$ cat config.mk
export PLATFORM = asap7
export DESIGN_NAME = change_dispenser
export DESIGN_NICKNAME = d
export VERILOG_FILES = /design/src/rtl/change_dispenser.sv
export SDC_FILE = /design/constraint.sdc
export NUM_CORES = 1
export LEC_CHECK = 0
export ABC_CLOCK_PERIOD_IN_PS = 774
export BUFFER_PORTS_ARGS = -buffer_cell BUFx3_ASAP7_75t_R
export CORE_ASPECT_RATIO = 1.2
export CORE_MARGIN = 1.2
export CORE_UTILIZATION = 30
export CORNER = WC
export CTS_BUF_LIST = BUFx8_ASAP7_75t_R
export CTS_CLUSTER_SIZE = 25
export DETAILED_ROUTE_END_ITERATION = 8
export PLACE_DENSITY_LB_ADDON = 0.05
export SLEW_MARGIN = 15
export SYNTH_ARGS = -nofsm -noshare
export SYNTH_HDL_FRONTEND = slang
export SYNTH_SLANG_ARGS = --single-unit
$ cat constraint.sdc
# times in ps, capacitances in fF
create_clock -name clk_i -period 774 [get_ports clk_i]
set_input_delay 116.1 -clock clk_i [delete_from_list [all_inputs] [get_ports clk_i]]
set_output_delay 116.1 -clock clk_i [all_outputs]
set_load 2 [all_outputs]
$ cat src/rtl/change_dispenser.sv
// change_dispenser: pays out vend change largest-coin-first over valid/ack, then clears the paid register
module change_dispenser (
  input  logic       clk_i,
  input  logic       reset_i,
  input  logic [9:0] paid_i,
  input  logic [9:0] price_i,
  input  logic       vend_i,
  input  logic       coin_ack_i,
  output logic       coin_valid_o,
  output logic [1:0] coin_type_o,
  output logic [9:0] change_left_o,
  output logic       clear_req_o,
  output logic       busy_o,
  output logic       insufficient_o,
  output logic       done_o
);
  typedef enum logic [2:0] {IDLE, CHECK, REJECT, DISPENSE, CLEAR, DONE} state_t;
  state_t state_q, state_d;
  logic [9:0] paid_l_q, paid_l_d, price_l_q, price_l_d, change_left_q, change_left_d;
  logic [9:0] coin_val;
  assign coin_type_o    = change_left_q >= 10'd100 ? 2'd2 : change_left_q >= 10'd10 ? 2'd1 : 2'd0;
  assign coin_val       = coin_type_o == 2'd2 ? 10'd100 : coin_type_o == 2'd1 ? 10'd10 : 10'd1;
  assign coin_valid_o   = state_q == DISPENSE && change_left_q != 10'd0;
  assign change_left_o  = change_left_q;
  assign clear_req_o    = state_q == CLEAR;
  assign busy_o         = state_q != IDLE;
  assign insufficient_o = state_q == REJECT;
  assign done_o         = state_q == DONE;
  always_comb begin
    state_d       = state_q;
    paid_l_d      = paid_l_q;
    price_l_d     = price_l_q;
    change_left_d = change_left_q;
    case (state_q)
      IDLE: if (vend_i) begin
        paid_l_d  = paid_i;
        price_l_d = price_i;
        state_d   = CHECK;
      end
      CHECK: begin
        state_d       = paid_l_q < price_l_q ? REJECT : DISPENSE;
        change_left_d = paid_l_q < price_l_q ? change_left_q : paid_l_q - price_l_q;
      end
      REJECT:   state_d = IDLE;
      DISPENSE: begin
        state_d       = change_left_q == 10'd0 ? CLEAR : DISPENSE;
        change_left_d = coin_valid_o && coin_ack_i ? change_left_q - coin_val : change_left_q;
      end
      CLEAR:    state_d = paid_i == 10'd0 ? DONE : CLEAR;
      DONE:     state_d = IDLE;
      default:  state_d = IDLE;
    endcase
  end
  always_ff @(posedge clk_i) begin
    if (reset_i) begin
      state_q       <= IDLE;
      paid_l_q      <= '0;
      price_l_q     <= '0;
      change_left_q <= '0;
    end else begin
      state_q       <= state_d;
      paid_l_q      <= paid_l_d;
      price_l_q     <= price_l_d;
      change_left_q <= change_left_d;
    end
  end
endmodule

$ cat asap7_excerpts/config.mk
# Some lines of asap7/config.mk
# A value set with ?= is a default, which the design's own settings replace.
export DONT_USE_CELLS          = *x1p*_ASAP7* *xp*_ASAP7*
export DONT_USE_CELLS          += SDF* ICG*
export IO_PLACER_H             ?= M4
export IO_PLACER_V             ?= M5
export PLACE_DENSITY ?= 0.60
export MIN_ROUTING_LAYER       ?= M2
export MIN_CLK_ROUTING_LAYER   ?= M4
export MAX_ROUTING_LAYER       ?= M7
$ cat asap7_excerpts/tech.lef
# Some lines of asap7/lef/asap7_tech_1x_201209.lef
LAYER M2
  TYPE ROUTING ;
  DIRECTION HORIZONTAL ;
  WIDTH 0.018 ;
  PITCH 0.045 0.036 ;
END M2
LAYER M3
  TYPE ROUTING ;
  DIRECTION VERTICAL ;
  PITCH 0.036 ;
  WIDTH 0.018 ;
END M3
LAYER M4
  TYPE ROUTING ;
  DIRECTION HORIZONTAL ;
  PITCH 0.048 ;
  WIDTH 0.024 ;
END M4
LAYER M5
  TYPE ROUTING ;
  DIRECTION VERTICAL ;
  PITCH 0.048 ;
  WIDTH 0.024 ;
END M5
LAYER M6
  TYPE ROUTING ;
  DIRECTION HORIZONTAL ;
  PITCH 0.064 ;
  WIDTH 0.032 ;
END M6
LAYER M7
  TYPE ROUTING ;
  DIRECTION VERTICAL ;
  PITCH 0.064 ;
  WIDTH 0.032 ;
  TYPE ROUTING ;
  DIRECTION VERTICAL ;
END M7
# Some lines of asap7/lef/asap7sc7p5t_28_R_1x_220121a.lef
SITE asap7sc7p5t
  CLASS CORE ;
  SIZE 0.054 BY 0.270 ;
END asap7sc7p5t
$ cat asap7_excerpts/setRC.tcl
# Some lines of asap7/setRC.tcl
# kohm/um and fF/um, for estimates until the routed wires are extracted.
set_layer_rc -layer M2 -resistance 4.62311E-02 -capacitance 1.84542E-01
set_layer_rc -layer M3 -resistance 3.63251E-02 -capacitance 1.53955E-01
set_layer_rc -layer M4 -resistance 2.03083E-02 -capacitance 1.89434E-01
set_layer_rc -layer M5 -resistance 1.93005E-02 -capacitance 1.71593E-01
set_layer_rc -layer M6 -resistance 1.18619E-02 -capacitance 1.76146E-01
set_layer_rc -layer M7 -resistance 1.25311E-02 -capacitance 1.47030E-01
set_wire_rc -signal -resistance 3.23151E-02 -capacitance 1.73323E-01
set_wire_rc -clock -resistance 5.13971E-02 -capacitance 1.44549E-01
$ cat asap7_excerpts/cells.lib
/* Excerpt of the cell library that the flow read, with its values unchanged. It holds, for a
   selection of cell families, the type with the most instances after synthesis of the first run.
   Some cells of the worst setup path after synthesis of the first run are included. Delay tables
   are given for some arcs of that path, cut to the rows and columns near its slews and loads. Where
   several tables fit an arc's edges, the slowest sets its delay; tables that set no delay on this
   path are left out. All files have the units and conditions of the first. Other cells, attributes
   and tables are omitted. */
/* asap7/lib/NLDM/asap7sc7p5t_AO_RVT_SS_nldm_211120.lib.gz */
library (asap7sc7p5t_AO_RVT_SS_nldm_211120) {
  delay_model : table_lookup;
  capacitive_load_unit (1,ff);
  leakage_power_unit : "1pW";
  time_unit : "1ps";
  voltage_unit : "1V";
  nom_temperature : 100;
  nom_voltage : 0.63;
  operating_conditions (PVT_0P63V_100C) {
    process : 1;
    temperature : 100;
    voltage : 0.63;
  }
  lu_table_template (delay_template_7x7_x1) {
    variable_1 : input_net_transition;
    variable_2 : total_output_net_capacitance;
  }
  cell (AO32x1_ASAP7_75t_R) {
    area : 0.11664;
    pin (Y) {
      direction : output;
      function : "(A1 * A2 * A3) + (B1 * B2)";
      timing () {
        related_pin : "B1";
        timing_sense : positive_unate;
        timing_type : combinational;
        when : "(A1 * A2 * !A3 * B2)";
        cell_fall (delay_template_7x7_x1) {
          index_1 ("5, 10, 20");
          index_2 ("0.72, 1.44");
          values ( \
            "42.4077, 47.6531", \
            "43.5939, 48.8593", \
            "46.2675, 51.5442" \
          );
        }
      }
    }
    pin (A1) {
      direction : input;
      capacitance : 0.466978;
    }
    pin (A2) {
      direction : input;
      capacitance : 0.382854;
    }
    pin (A3) {
      direction : input;
      capacitance : 0.431154;
    }
    pin (B1) {
      direction : input;
      capacitance : 0.415392;
    }
    pin (B2) {
      direction : input;
      capacitance : 0.373094;
    }
  }
}
/* asap7/lib/NLDM/asap7sc7p5t_INVBUF_RVT_SS_nldm_220122.lib.gz */
library (asap7sc7p5t_INVBUF_RVT_SS_nldm_211120) {
  lu_table_template (delay_template_7x7_x1) {
    variable_1 : input_net_transition;
    variable_2 : total_output_net_capacitance;
  }
  cell (BUFx2_ASAP7_75t_R) {
    area : 0.0729;
    leakage_power () {
      value : 1885.9;
    }
    pin (Y) {
      direction : output;
      function : "A";
      timing () {
        related_pin : "A";
        timing_sense : positive_unate;
        timing_type : combinational;
        cell_fall (delay_template_7x7_x1) {
          index_1 ("10, 20");
          index_2 ("1.44, 2.88, 5.76, 11.52, 23.04");
          values ( \
            "29.3422, 33.9744, 41.8852, 56.3616, 84.4575", \
            "32.9584, 37.607, 45.5072, 60.0092, 88.1342" \
          );
        }
      }
    }
    pin (A) {
      direction : input;
      capacitance : 0.5065;
    }
  }
  cell (INVx1_ASAP7_75t_R) {
    area : 0.04374;
    leakage_power () {
      value : 707.158;
    }
    pin (Y) {
      direction : output;
      function : "!A";
      timing () {
        related_pin : "A";
        timing_sense : negative_unate;
        timing_type : combinational;
        cell_fall (delay_template_7x7_x1) {
          index_1 ("10, 20, 40, 80");
          index_2 ("0.72, 1.44, 2.88");
          values ( \
            "10.0385, 13.475, 20.5114", \
            "13.3213, 17.2632, 24.2587", \
            "17.9629, 23.5335, 31.9242", \
            "24.2246, 32.2549, 44.0278" \
          );
        }
      }
    }
    pin (A) {
      direction : input;
      capacitance : 0.578766;
    }
  }
}
/* asap7/lib/NLDM/asap7sc7p5t_SEQ_RVT_SS_nldm_220123.lib */
library (asap7sc7p5t_SEQ_RVT_SS_nldm_220123) {
  lu_table_template (delay_template_7x7) {
    variable_1 : input_net_transition;
    variable_2 : total_output_net_capacitance;
  }
  cell (DFFHQNx1_ASAP7_75t_R) {
    area : 0.2916;
    leakage_power () {
      value : 3148.24;
    }
    pin (QN) {
      direction : output;
      function : "IQN";
      timing () {
        related_pin : "CLK";
        timing_sense : non_unate;
        timing_type : rising_edge;
        cell_rise (delay_template_7x7) {
          index_1 ("5, 10");
          index_2 ("0.72, 1.44");
          values ( \
            "68.8935, 76.5347", \
            "70.7005, 78.3365" \
          );
        }
      }
    }
    pin (CLK) {
      direction : input;
      capacitance : 0.446638;
    }
    pin (D) {
      direction : input;
      capacitance : 0.524726;
    }
    ff (IQN,IQNN) {
      clocked_on : "CLK";
      next_state : "!D";
    }
  }
}
/* asap7/lib/NLDM/asap7sc7p5t_SIMPLE_RVT_SS_nldm_211120.lib.gz */
library (asap7sc7p5t_SIMPLE_RVT_SS_nldm_211120) {
  lu_table_template (delay_template_7x7_x1) {
    variable_1 : input_net_transition;
    variable_2 : total_output_net_capacitance;
  }
  cell (AND2x2_ASAP7_75t_R) {
    area : 0.08748;
    pin (Y) {
      direction : output;
      function : "(A * B)";
      timing () {
        related_pin : "A";
        timing_sense : positive_unate;
        timing_type : combinational;
        cell_fall (delay_template_7x7_x1) {
          index_1 ("10, 20, 40");
          index_2 ("1.44, 2.88");
          values ( \
            "31.3607, 36.1011", \
            "34.9035, 39.6551", \
            "42.3114, 47.0452" \
          );
        }
      }
    }
    pin (A) {
      direction : input;
      capacitance : 0.447496;
    }
    pin (B) {
      direction : input;
      capacitance : 0.490388;
    }
  }
  cell (MAJx2_ASAP7_75t_R) {
    area : 0.13122;
    pin (Y) {
      direction : output;
      function : "(A * B) + (A * C) + (B * C)";
      timing () {
        related_pin : "C";
        timing_sense : positive_unate;
        timing_type : combinational;
        when : "(!A * B)";
        cell_fall (delay_template_7x7_x1) {
          index_1 ("10, 20, 40, 80");
          index_2 ("1.44, 2.88");
          values ( \
            "42.5983, 48.054", \
            "45.5792, 51.0205", \
            "50.9122, 56.3438", \
            "59.708, 65.3224" \
          );
        }
      }
    }
    pin (A) {
      direction : input;
      capacitance : 0.55588;
    }
    pin (B) {
      direction : input;
      capacitance : 1.04623;
    }
    pin (C) {
      direction : input;
      capacitance : 0.882621;
    }
  }
}
# Yosys cells after proc, flatten, opt, wreduce, memory -nomap -nowiden
# Cells that the tools add are included.
# Widths: inputs -> output; s select.
[word_totals] register_bits=33 latch_bits=0 ram_bits=0 romBits=0 inputBits=24 out_inout_bits=17 elab_cells=41 memories=0
[op_classes] n_addsub=2 mul=0 div=0 order_cmp=3 n_eq_ne=10 shifts=0 muxes=12 bitwise_logic=0 n_reduce_logical=10
[ops] cell="$logic_not 10->1" n=2
[ops] cell="$mux 10" n=2
[ops] cell="$pmux 10 s2" n=1
[ops] cell="$pmux 3 s4" n=1
[ops] cell="$ge 10x4->1 const B" n=1
[ops] cell="$ge 10x7->1 const B" n=1
[ops] cell="$lt 10x10->1" n=1
[ops] cell="$reduce_bool 10->1" n=1
[ops] cell="$sub 10x10->10" n=1
[ops] cell="$sub 10x7->10" n=1
[ops] cell="$mux 7" n=1
[ops] cell="$eq 3x2->1 const B" n=2
[ops] cell="$eq 3x3->1 const B" n=2
[ops] cell="$mux 3" n=2
[ops] cell="$mux 4" n=1
[ops] cell="$ne 2x2->1 const B" n=2
[ops] cell="$eq 3x1->1 const B" n=1
[ops] cell="$logic_not 3->1" n=1
[ops] cell="$mux 1" n=3
[ops] cell="$reduce_and 3->1" n=1
[ops] cell="$reduce_bool 3->1" n=1
[ops] cell="$eq 2x1->1 const B" n=1
[ops] cell="$eq 2x2->1 const B" n=1
[ops] cell="$logic_and 1x1->1" n=2
[ops] cell="other kinds (4)" n=4

# Logic depth before layout (Yosys ltp)
# Gate-level depths: netlist of the first run.
[depth] ltp_word=9 mapped_depth=16 depth_no_buf=15

# Worst setup path before layout of the first run
# No wires, ideal clock.
[synth_path] path_type="register to register" start="register price_l_q[0]" end="register change_left_q[9] (netlist: change_left_o[9])" setup_ps=8.5 t_arrival_ps=710.4 t_required_ps=765.5 slack_ps=55.1 path_stages_with_launch=17 path_buffers=2 period_less_slack_ps=718.9 cell_sequence="DFFHQNx1 -> INVx1 -> AND2x2 -> MAJx2 -> MAJx2 -> MAJx2 -> MAJx2 -> FAx1 -> INVx1 -> MAJx2 -> AO221x1 -> AO21x1 -> AND2x2 -> BUFx2 -> AO21x1 -> AO32x1 -> BUFx2"
[synth_between] elab_chain_cells=3 elab_cells_between_ends=6 cone_classes="add/sub (1); order compare (1); eq/ne (1); mux (2); reduce/logical (1)"
[synth_lines] item="from (decl)" line_no="19" source="logic [9:0] paid_l_q, paid_l_d, price_l_q, price_l_d, change_left_q, change_left_d;"
[synth_lines] item="from (signal assigned)" line_no="63" source="price_l_q <= price_l_d;"
[synth_lines] item="$sub 10x10->10 / $lt 10x10->1 (equally long branches)" line_no="42" source="change_left_d = paid_l_q < price_l_q ? change_left_q : paid_l_q - price_l_q;"
[synth_lines] item="$mux 10 / $ne 2x2->1 (equally long branches)"
[synth_lines] item="$pmux 10 s2 / $reduce_and 3->1 (equally long branches)"
[synth_lines] item="to (signal assigned)" line_no="64" source="change_left_q <= change_left_d;"
[synth_lines] item="to (decl)" line_no="19"
# Parallel ways exist; a longest one is shown, timed or not. The select of a mux whose other input is x is not followed.
# A chain may end at the register's enable or synchronous reset.

# Worst setup path in the final report of the first run
[layout_path] start="register price_l_q[0]" end="register change_left_q[3] (netlist: change_left_o[3])"
# The elaborated chain is that of the path after synthesis.

# Use of the excerpt's cells after synthesis of the first run
[synth_cells_by_type] cell="INVx1" n=34 total_area_um2=1.487
[synth_cells_by_type] cell="DFFHQNx1" n=33 total_area_um2=9.623
[synth_cells_by_type] cell="BUFx2" n=33 total_area_um2=2.406
[synth_cells_by_type] cell="MAJx2" n=11 total_area_um2=1.443
[synth_cells_by_type] cell="AND2x2" n=5 total_area_um2=0.437
[synth_cells_by_type] cell="AO32x1" n=2 total_area_um2=0.233
[synth_cells_by_type] cell="other types (30)" n=169 total_area_um2=19.625
[synth_cells_by_type] cell="total" n=287 total_area_um2=35.254

# Slew, load and delay along the worst setup path after synthesis of the first run
# No wires, ideal clock.
[synth_launch] path_type="register to register" launch_clock_arrival_ps=0.0
[synth_arcs] cell="DFFHQNx1" pins="CLK to QN" edges="rise to rise" input_slew_ps=0.0 output_load_fF=1.36 arc_delay_ps=73.9 t_out_ps=73.9
[synth_arcs] cell="INVx1" pins="A to Y" edges="rise to fall" input_slew_ps=37.9 output_load_fF=0.97 arc_delay_ps=19.3 t_out_ps=93.2
[synth_arcs] cell="AND2x2" pins="A to Y" edges="fall to fall" input_slew_ps=19.6 output_load_fF=2.28 arc_delay_ps=37.5 t_out_ps=130.7
[synth_arcs] cell="MAJx2" pins="C to Y" edges="fall to fall" input_slew_ps=20.1 output_load_fF=0.88 arc_delay_ps=43.5 t_out_ps=174.2
[synth_arcs] cell="MAJx2" pins="C to Y" edges="fall to fall" input_slew_ps=17.3 output_load_fF=1.78 arc_delay_ps=46.1 t_out_ps=220.3
[synth_arcs] cell="MAJx2" pins="C to Y" edges="fall to fall" input_slew_ps=21.9 output_load_fF=0.88 arc_delay_ps=44.0 t_out_ps=264.3
[synth_arcs] cell="MAJx2" pins="C to Y" edges="fall to fall" input_slew_ps=17.3 output_load_fF=1.40 arc_delay_ps=44.6 t_out_ps=308.9
[synth_arcs] cell="FAx1" pins="CI to CON" edges="fall to rise" input_slew_ps=19.4 output_load_fF=0.58 arc_delay_ps=30.0 t_out_ps=338.9
[synth_arcs] cell="INVx1" pins="A to Y" edges="rise to fall" input_slew_ps=56.2 output_load_fF=2.28 arc_delay_ps=32.7 t_out_ps=371.6
[synth_arcs] cell="MAJx2" pins="C to Y" edges="fall to fall" input_slew_ps=35.5 output_load_fF=1.33 arc_delay_ps=49.3 t_out_ps=420.9
[synth_arcs] cell="AO221x1" pins="B2 to Y" edges="fall to fall" input_slew_ps=19.5 output_load_fF=1.54 arc_delay_ps=51.6 t_out_ps=472.5
[synth_arcs] cell="AO21x1" pins="A1 to Y" edges="fall to fall" input_slew_ps=27.4 output_load_fF=2.37 arc_delay_ps=45.9 t_out_ps=518.4
[synth_arcs] cell="AND2x2" pins="A to Y" edges="fall to fall" input_slew_ps=31.0 output_load_fF=1.04 arc_delay_ps=37.6 t_out_ps=556.0
[synth_arcs] cell="BUFx2" pins="A to Y" edges="fall to fall" input_slew_ps=13.8 output_load_fF=6.88 arc_delay_ps=46.1 t_out_ps=602.1
[synth_arcs] cell="AO21x1" pins="A2 to Y" edges="fall to fall" input_slew_ps=40.9 output_load_fF=0.42 arc_delay_ps=36.7 t_out_ps=638.8
[synth_arcs] cell="AO32x1" pins="B1 to Y" edges="fall to fall" input_slew_ps=13.2 output_load_fF=0.51 arc_delay_ps=42.9 t_out_ps=681.6
[synth_arcs] cell="BUFx2" pins="A to Y" edges="fall to fall" input_slew_ps=16.6 output_load_fF=0.52 arc_delay_ps=28.8 t_out_ps=710.4
[synth_path_end] t_arrival_ps=710.4 t_required_ps=765.5 slack_ps=55.1

==> flow_summary.toml, run 1 <==
[run_status]
outcome = "complete, no violations"

[synthesis]
synth.yosys.seq_area_share = 0.2730
syn_avg_cell_area_sq_um = 0.1228
ys_top_cells_by_area = "DFFHQNx1 (27%), OA211x2 (8.9%), BUFx2 (6.8%)"
yosys.area_share.adder = 0.06410
synth_top_area_frac = 0.2730
share_of_async_settable_or_async_resettable_flops_after_synthesis = 0
predominant_post_synthesis_flop_cell = "DFFHQNx1"
post_synth_and_or_nand_nor_area_fraction = 0.1832
synth_warnings = 1
combinational_family_with_the_most_area_after_synthesis = "compound AO/OA/AOI/OAI gates"
synthDominantAreaCellType = "DFFHQNx1"
post_synth_xor_area_fraction = 0.09677
synth_compound_gate_area_share = 0.2502
mappedNetlistNets = 315
syn_area_sq_um = 35.25
synth_seq_cells = 33
synth.distinct_cells = 36
syn_inst = 287

[power_and_ir_drop]
power_leakage_uw = 0.4689
vdd_drop_max_mv = 1.807
pwrdens_nw_per_um2 = 5217

[clock_network]
tritoncts = "done"
cts_resized = 0
tritoncts_num_sinks = 33
cts.htree.levels = 2
cts_made_buffers = 5
cts.root.buffer_cell = "BUFx8"
path_clk_slew_ps = 21
postCtsHoldBufs = 0
cts_post_setup_buffers_inserted = 0
clock_latency_ps = 67
number_of_buffers_on_the_longest_clock_path = 2

[timing]
fin_worst_skew_ps = 3.225
worstMarginPinSlew_ps = 207.4
final_max_slew_viol_count = 0
final_setup_violation_count = 0
finalHoldViolations = 0
pnr_worst_setup_slack_ps = 72.08
grt_setup_unrepaired = "no"
min_period_ps = 701.9
clock.fmax_mhz = 1425
slew_headroom = 0.3518
post-route-period-util = 0.9069
setup_total_negative_slack_ps = 0

[drt]
drt-total-wl_microns = 724
via_per_inst = 6.166
route.vias.total = 2380
detail_route.first_pass.iterations = 3
routedWlPerCell_microns = 1.876
ant_nets = 0
detailedRoute.firstIterationViolations = 105
route.detailed.drc = 0

[setup_path]
reg2reg_from = "price_l_q[0]"
origin_of_the_worst_setup_path = "price_l_q[0]"
critical-path-top-delay-family = "adder cells"
worst_ep_required_time_ps = 834
cp.arrival_ps = 762
cp_cell_sequence = "INVx1 > AND2x2 > MAJx2 > MAJx2 > MAJx2 > MAJx2 > FAx1 > INVx1 > MAJx2 > AO221x1 > AO21x1 > AND2x2 > AO21x1 > OA211x2"
critical-path-slowest-cell = "DFFHQNx1"
startpoint_kind_of_the_worst_setup_timing_path = "register"
worst_path_most_repeated_cell = "MAJx2"
cp-end-kind = "register"
crit_type = "reg2reg"
critPathMaxStageDelay_ps = 82
maximum_net_fanout_on_the_critical_path = 11
cp.buffers_inverters = 2

[cells_and_area]
diodes = 0
stdcell_count = 386
drive_above_1_share = 0.4267
layout-area-overhead-vs-synth_pct = 12.33
layout.nets = 328
final_util = 0.3470

[global_route]
grt_max_degree = 29
track_usage = 0.05252
via_count_of_the_first_global_routing_pass = 2380
grt_pass1_wl_mm = 1.189
globalRouteOverflowTotal = 0

[placed_design]
instance_count_after_placement_with_tap_cells_included = 379
place_ws_ps = 68.08
port_buffers = 40
gp_congestion = 0.5253
detailedPlacementHpwl_microns = 574.7

[floorplan]
die_area_sq_um = 175.5
chipHeight_microns = 14.27
design.portCount = 41
floorplan.rows = 43
floorplan.initialDensity = 0.3090
core_area_sq_um = 114.1
die_outline_width_microns = 12.30

[worst_hold_path]
type_of_the_tightest_min_delay_check = "in2reg"
min-delay-start = "reset_i"

[run]
timing.max_cap.violations = 0
[final cells by class]
class | instances | area, sq um
clock buffers | 6 | 1.050
repair buffers | 46 | 3.937
clock inverters | 1 | 0.04374
well taps | 86 | 2.508
multi-input cells | 180 | 20.95
fillers | 601 | 74.50
flip-flops and latches | 33 | 9.623
inverters | 34 | 1.487
[path summary, 6_finish.rpt]
check                     endpoint  slack, ps  depth (start not counted)
setup / recovery  change_left_o[3]         72                         14
hold / removal    change_left_o[7]         74                          2
setup reg to reg  change_left_o[3]         72                         14
hold reg to reg   change_left_o[1]        104                          1
[layer usage]
metal / up-vias / routed length (microns) / global-route usage
M4: 27 / 41 / 0.01845
M2: 1294 / 304 / 0.1159
M3: 82 / 350 / 0.1023
M5: 0 / 28 / 0.01934
M1: 977 / - / -
M6: 0 / 0 / 0
M7: - / 0 / 0
[worst reg2reg max path, stage delays in order, from the launching register on]
cell      delay [ps]
DFFHQNx1          82
INVx1             21
AND2x2            39
MAJx2             44
MAJx2             47
MAJx2             45
MAJx2             45
FAx1              31
INVx1             34
MAJx2             51
AO221x1           53
AO21x1            49
AND2x2            62
AO21x1            45
OA211x2           48
[through the flow]
step | hold slack [ps] | cell area (sq um) | total power, uW
floorplan | 96.51 | 35.25 | 162.3
global placement | 106.3 | 38.51 | 175.7
detailed placement | 104.4 | 38.51 | 174.4
CTS | 72.81 | 39.60 | 208.9
global route | 73.33 | 39.60 | 215.9
finish | 73.65 | 39.60 | 206.6
[flip-flops by register name, summed over array words and instances, names as in the netlist]
signal,cells
change_left_o,10
paid_l_q,10
price_l_q,10
state_q,3
[synthesized netlist by cell type (all sizes together) (7+ instances only)]
cell     n
INV     34
DFFHQN  33
AND3    13
NAND2   23
AO21    25
OA211   27
OA21     8
BUF     40
XNOR2   18
MAJ     11
OR3      7
[cells in the final DEF (no fill, tap or decap), types with 3 or more instances in the layout]
cell type,synthesis,routed
BUFx3,2,40
INVx1,34,35
DFFHQNx1,33,33
OA211x2,27,27
AO21x1,25,25
NAND2x1,23,23
XNOR2x2,15,15
AND3x1,13,13
MAJx2,11,11
OA21x2,8,8
OR3x1,6,6
BUFx8,0,6
BUFx2,33,6
AND4x1,5,5
AND2x2,5,5
AOI211x1,5,5
NOR2x1,4,4
FAx1,4,4
NAND3x1,3,3
XNOR2x1,3,3
XOR2x2,3,3
[power breakdown]
group | total [uW] | internal (uW) | leakage, uW | switching (uW)
registers | 57.1 | 49.2 | 0.0905 | 7.84
clock network | 34.2 | 20.7 | 0.0202 | 13.4
logic | 115 | 63.1 | 0.358 | 51.9
total | 207 | 133 | 0.469 | 73.2
[cells by family (layout without fill, tap and decap cells)]
kind of cell,Yosys count,in the layout
compound gates,77,77
buf+inv,74,87
simple gates,67,67
flops,33,33
xor+xnor,21,21
fa+ha+maj,15,15
Note: power is estimated with default switching activity, not from simulation.
==> inputs of run 2 (changes only) <==
--- a/config.mk
+++ b/config.mk
@@ -9,12 +9,13 @@
 export BUFFER_PORTS_ARGS = -buffer_cell BUFx3_ASAP7_75t_R
 export CORE_ASPECT_RATIO = 1.2
 export CORE_MARGIN = 1.2
-export CORE_UTILIZATION = 30
+export CORE_UTILIZATION = 41
 export CORNER = WC
 export CTS_BUF_LIST = BUFx8_ASAP7_75t_R
 export CTS_CLUSTER_SIZE = 25
 export DETAILED_ROUTE_END_ITERATION = 8
 export PLACE_DENSITY_LB_ADDON = 0.05
+export RECOVER_POWER = 25
 export SLEW_MARGIN = 15
 export SYNTH_ARGS = -nofsm -noshare
 export SYNTH_HDL_FRONTEND = slang
==> flow_summary.toml, run 2 (same netlist as run 1, synthesis figures left out) <==
[drt]
route.vias.total = 2385
wl_m4_microns = 41
route.detailed.drc = 0
ant_nets = 0
detail_route.first_pass.iterations = 3
via_per_inst = 6.343
wirelength_m2_microns = 275
dr_wl_m3_microns = 324
detailedRoute.firstIterationViolations = 63
drt-total-wl_microns = 662
routedWlPerCell_microns = 1.761

[timing]
worstMarginPinSlew_ps = 199.2
grt_setup_unrepaired = "no"
fin_worst_skew_ps = 2.698
slew_headroom = 0.3776
min_period_ps = 694.8
pnr_worst_setup_slack_ps = 79.20
timing.hold.ws_ps = 72.99
setup_total_negative_slack_ps = 0
finalHoldViolations = 0
post-route-period-util = 0.8977
final_setup_violation_count = 0
final_max_slew_viol_count = 0
clock.fmax_mhz = 1439

[setup_path]
reg2reg_to = "change_left_o[3]"
maximum_net_fanout_on_the_critical_path = 11
cp.arrival_ps = 755
crit_type = "reg2reg"
startpoint_kind_of_the_worst_setup_timing_path = "register"
cp-end-kind = "register"
worst_ep_required_time_ps = 834
rrSetupSlack_ps = 79
reg2reg_from = "paid_l_q[0]"
r2r_cells = 13

[cells_and_area]
layout-area-overhead-vs-synth_pct = 11.99
area_of_combinational_cells_with_multiple_inputs_sq_um = 20.95
drive_above_1_share = 0.4338
final_common_cell = "INVx1"
num-fill-cells = 467
most-common-layout-cells = "INVx1 (34), DFFHQNx1 (33), BUFx3 (33), OA211x2 (27), AO21x1 (25)"
area_taken_by_flip_flops_and_latches_sq_um = 9.623
diodes = 0
layout.nets = 329
final_util = 0.4722

[power_and_ir_drop]
total_power_uw = 210.2
vdd_drop_max_mv = 1.398
power_leakage_uw = 0.4677
pwrdens_nw_per_um2 = 5324

[global_route]
grt_pass1_wl_mm = 1.098
via_count_of_the_first_global_routing_pass = 2377
grt_max_degree = 29
track_usage = 0.06072
globalRouteOverflowTotal = 0

[clock_network]
postCtsHoldBufs = 0
tritoncts_num_sinks = 33
cts_resized = 0
cts_made_buffers = 5
number_of_buffers_on_the_longest_clock_path = 2
cts.root.buffer_cell = "BUFx8"
tritoncts = "done"
cts.htree.levels = 2
cts_post_setup_buffers_inserted = 0
path_clk_slew_ps = 21
clock_latency_ps = 66

[floorplan]
design.portCount = 41
floorplan.initialDensity = 0.4216
die_area_sq_um = 136.4
chipHeight_microns = 12.56
core_area_sq_um = 83.62
die_outline_width_microns = 10.86
floorplan.rows = 37

[worst_hold_path]
min-delay-start = "reset_i"
holdPathStages = 2
hold-path-endpoint = "change_left_o[7]"
type_of_the_tightest_min_delay_check = "in2reg"

[placed_design]
place_ws_ps = 77.11
gp_congestion = 0.5488
port_buffers = 40
detailedPlacementHpwl_microns = 520

[run_status]
outcome = "complete, no violations"

[run]
timing.max_cap.violations = 0
## run 2: changes by cell type in the layout (fill, tap and decap cells not counted)
| cell | previous run | this run |
|---|---|---|
| BUFx2 | 6 | 13 |
| BUFx3 | 40 | 33 |
| BUFx6f | 0 | 1 |
| BUFx8 | 6 | 7 |
| INVx1 | 35 | 34 |
| INVx2 | 0 | 1 |
## run 2: power by group
group / internal [uW] / total (uW) / switching (uW) / leakage (uW)
combinational: 62.9 / 115 / 51.9 / 0.353
clock: 24.2 / 38.0 / 13.8 / 0.0238
sequential: 49.2 / 57.0 / 7.79 / 0.0905
## run 2: worst max-delay path, stage by stage (launching register included)
cell	delay [ps]
DFFHQNx1	93
AND2x2	47
MAJx2	44
MAJx2	46
MAJx2	45
MAJx2	45
FAx1	31
INVx1	34
MAJx2	51
AO221x1	53
AO21x1	48
AND2x2	61
AO21x1	41
OA211x2	48
## run 2: how the worst max path moves through the flow
stage                      start                to  slack [ps]  cells past startpoint
global placement    price_l_q[0]  change_left_o[8]          83                     14
floorplan           price_l_q[0]  change_left_o[9]          55                     16
global route        price_l_q[0]  change_left_o[8]          51                     14
CTS                 price_l_q[0]  change_left_o[3]          76                     14
finish               paid_l_q[0]  change_left_o[3]          79                     13
detailed placement  price_l_q[0]  change_left_o[8]          77                     14
## run 2: layout make-up
cell class | instances | area share
Inverter | 34 | 0.03767
Clock inverter | 1 | 0.001477
Tap cell | 74 | 0.05465
Multi-Input combinational cell | 180 | 0.5307
Clock buffer | 7 | 0.03102
Sequential cell | 33 | 0.2437
Timing Repair Buffer | 47 | 0.1008
## run 2: metal layers
| layer | up-vias | part of all wire | global-route usage |
|---|---|---|---|
| M2 | 1283 | 0.42 | 0.1275 |
| M6 | 0 | 0 | 0 |
| M5 | 0 | 0.032 | 0.02155 |
| M4 | 24 | 0.062 | 0.02095 |
| M7 | - | 0 | 0 |
| M3 | 101 | 0.49 | 0.1249 |
| M1 | 977 | - | - |
## run 2: stage by stage
stage	cells	area (sq um)
after floorplan	287	35.25
after global placement	366	38.08
after global routing	376	39.48
after detailed placement	366	38.08
after CTS	374	39.37
final	376	39.48
==> inputs of run 3 (changes only) <==
--- a/config.mk
+++ b/config.mk
@@ -7,6 +7,8 @@
 export LEC_CHECK = 0
 export ABC_CLOCK_PERIOD_IN_PS = 774
 export BUFFER_PORTS_ARGS = -buffer_cell BUFx3_ASAP7_75t_R
+export CELL_PAD_IN_SITES_DETAIL_PLACEMENT = 1
+export CELL_PAD_IN_SITES_GLOBAL_PLACEMENT = 1
 export CORE_ASPECT_RATIO = 1.2
 export CORE_MARGIN = 1.2
 export CORE_UTILIZATION = 41
==> flow_summary.toml, run 3 (same netlist as run 1, synthesis figures left out) <==
[run_status]
outcome = "complete, no violations"

[timing]
post-route-period-util = 0.9061
timing.hold.ws_ps = 74.49
clock.fmax_mhz = 1426
grt_setup_unrepaired = "no"
slew_headroom = 0.3856
fin_worst_skew_ps = 3.863
pnr_worst_setup_slack_ps = 72.64
min_period_ps = 701.4
setup_total_negative_slack_ps = 0
worstMarginPinSlew_ps = 196.6
final_setup_violation_count = 0
final_max_slew_viol_count = 0
finalHoldViolations = 0

[power_and_ir_drop]
cellInternalPower_uw = 130.3
switching_power_uw = 74.79
pwr-share-clk = 0.162
p_seq_frac = 0.279
vdd_drop_max_mv = 1.190
combPwrFrac = 0.559
p_sw_frac = 0.3639
power_leakage_uw = 0.4615
pwrdens_nw_per_um2 = 5233

[clock_network]
cts.root.buffer_cell = "BUFx8"
postCtsHoldBufs = 0
path_clk_slew_ps = 24
cts_made_buffers = 5
number_of_buffers_on_the_longest_clock_path = 2
tritoncts = "done"
cts_resized = 0
tritoncts_num_sinks = 33
clock_latency_ps = 67
cts_post_setup_buffers_inserted = 0
cts.htree.levels = 2

[drt]
wirelength_m2_microns = 302
route.detailed.drc = 0
detailedRoute.firstIterationViolations = 64
drt-total-wl_microns = 702
dr.max_layer_used = "M5"
routedWlPerCell_microns = 1.867
dr_wl_m3_microns = 352
via_per_inst = 6.420
route.vias.total = 2414
detail_route.first_pass.iterations = 2
wl_m4_microns = 30
ant_nets = 0

[cells_and_area]
layout.nets = 329
final_common_cell = "INVx1"
layout-area-overhead-vs-synth_pct = 11.42
drive_above_1_share = 0.4338
final_design_area_no_fill_sq_um = 39.28
num-fill-cells = 576
diodes = 0
stdcell_count = 376
most-common-layout-cells = "INVx1 (34), DFFHQNx1 (33), BUFx3 (30), OA211x2 (27), AO21x1 (25)"

[floorplan]
core_area_sq_um = 83.62
chipHeight_microns = 12.56
floorplan.initialDensity = 0.4216
die_area_sq_um = 136.4
floorplan.rows = 37
design.portCount = 41
die_outline_width_microns = 10.86

[setup_path]
cp.arrival_ps = 762
critical-path-slowest-cell = "DFFHQNx1"
worst_path_most_repeated_cell = "MAJx2"
startpoint_kind_of_the_worst_setup_timing_path = "register"
cp_cell_sequence = "INVx1 > AND2x2 > MAJx2 > MAJx2 > MAJx2 > MAJx2 > FAx1 > INVx1 > MAJx2 > AO221x1 > AO21x1 > AND2x2 > AO21x1 > OA211x2"
critPathMaxStageDelay_ps = 84
maximum_net_fanout_on_the_critical_path = 11
crit_type = "reg2reg"
cp-end-kind = "register"
r2r_cells = 14
worst_ep_required_time_ps = 835

[placed_design]
instance_count_after_placement_with_tap_cells_included = 366
detailedPlacementHpwl_microns = 548.9
placement.cell_area_sq_um = 38.08
port_buffers = 40
gp_congestion = 0.5455
place_ws_ps = 72.23

[worst_hold_path]
holdPathStages = 2
type_of_the_tightest_min_delay_check = "in2reg"

[global_route]
grt_max_degree = 29
track_usage = 0.06163
via_count_of_the_first_global_routing_pass = 2325
grt_pass1_wl_mm = 1.119
globalRouteOverflowTotal = 0

[run]
timing.max_cap.violations = 0
## run 3: cell types whose count changed in the layout (fill, tap and decap cells not counted), sizes merged
cell  delta
BUF      -2
INV      +2
## run 3: layer usage
layer,vias up,global-route usage
M1,980,-
M2,1337,0.1322
M3,74,0.1308
M4,23,0.01780
M5,0,0.01683
M6,0,0
M7,-,0
## run 3: critical path: cells and delay by family (launching register included)
family / cells / cell delay (ps)
buf+inv: 2 / 56
fa+ha+maj: 6 / 261
simple gates: 2 / 101
compound gates: 4 / 191
flops: 1 / 84
## run 3: layout make-up
cell class / count / area [sq um] / share of cell area
clock buffers: 5 / 0.8748 / 0.02227
clock inverters: 3 / 0.2041 / 0.005197
inverters: 34 / 1.487 / 0.03786
multi-input cells: 180 / 20.95 / 0.5334
flip-flops and latches: 33 / 9.623 / 0.2450
well taps: 74 / 2.158 / 0.05494
repair buffers: 47 / 3.980 / 0.1013
## run 3: stage by stage
step                      utilization  power, uW
after global routing           0.4697      214.4
after global placement         0.4554      174.7
final                          0.4697      205.5
after CTS                      0.4684      207.4
after floorplan                     -      162.3
after detailed placement       0.4554      174.3
## run 3: power by group through the flow
stage / Combinational, uW / Clock [uW] / Sequential (uW)
global route: 121 / 35.2 / 57.8
floorplan: 107 / 0 / 55.6
CTS: 116 / 33.8 / 57.3
global placement: 116 / 0 / 58.6
detailed placement: 116 / 0 / 58.6
finish: 115 / 33.3 / 57.3
## run 3: worst paths after layout
path,startpoint,endpoint,slack (ps)
max,price_l_q[0],change_left_o[3],73
min,reset_i,change_left_o[5],74
max reg2reg,price_l_q[0],change_left_o[3],73
min reg2reg,change_left_o[1],change_left_o[1],104
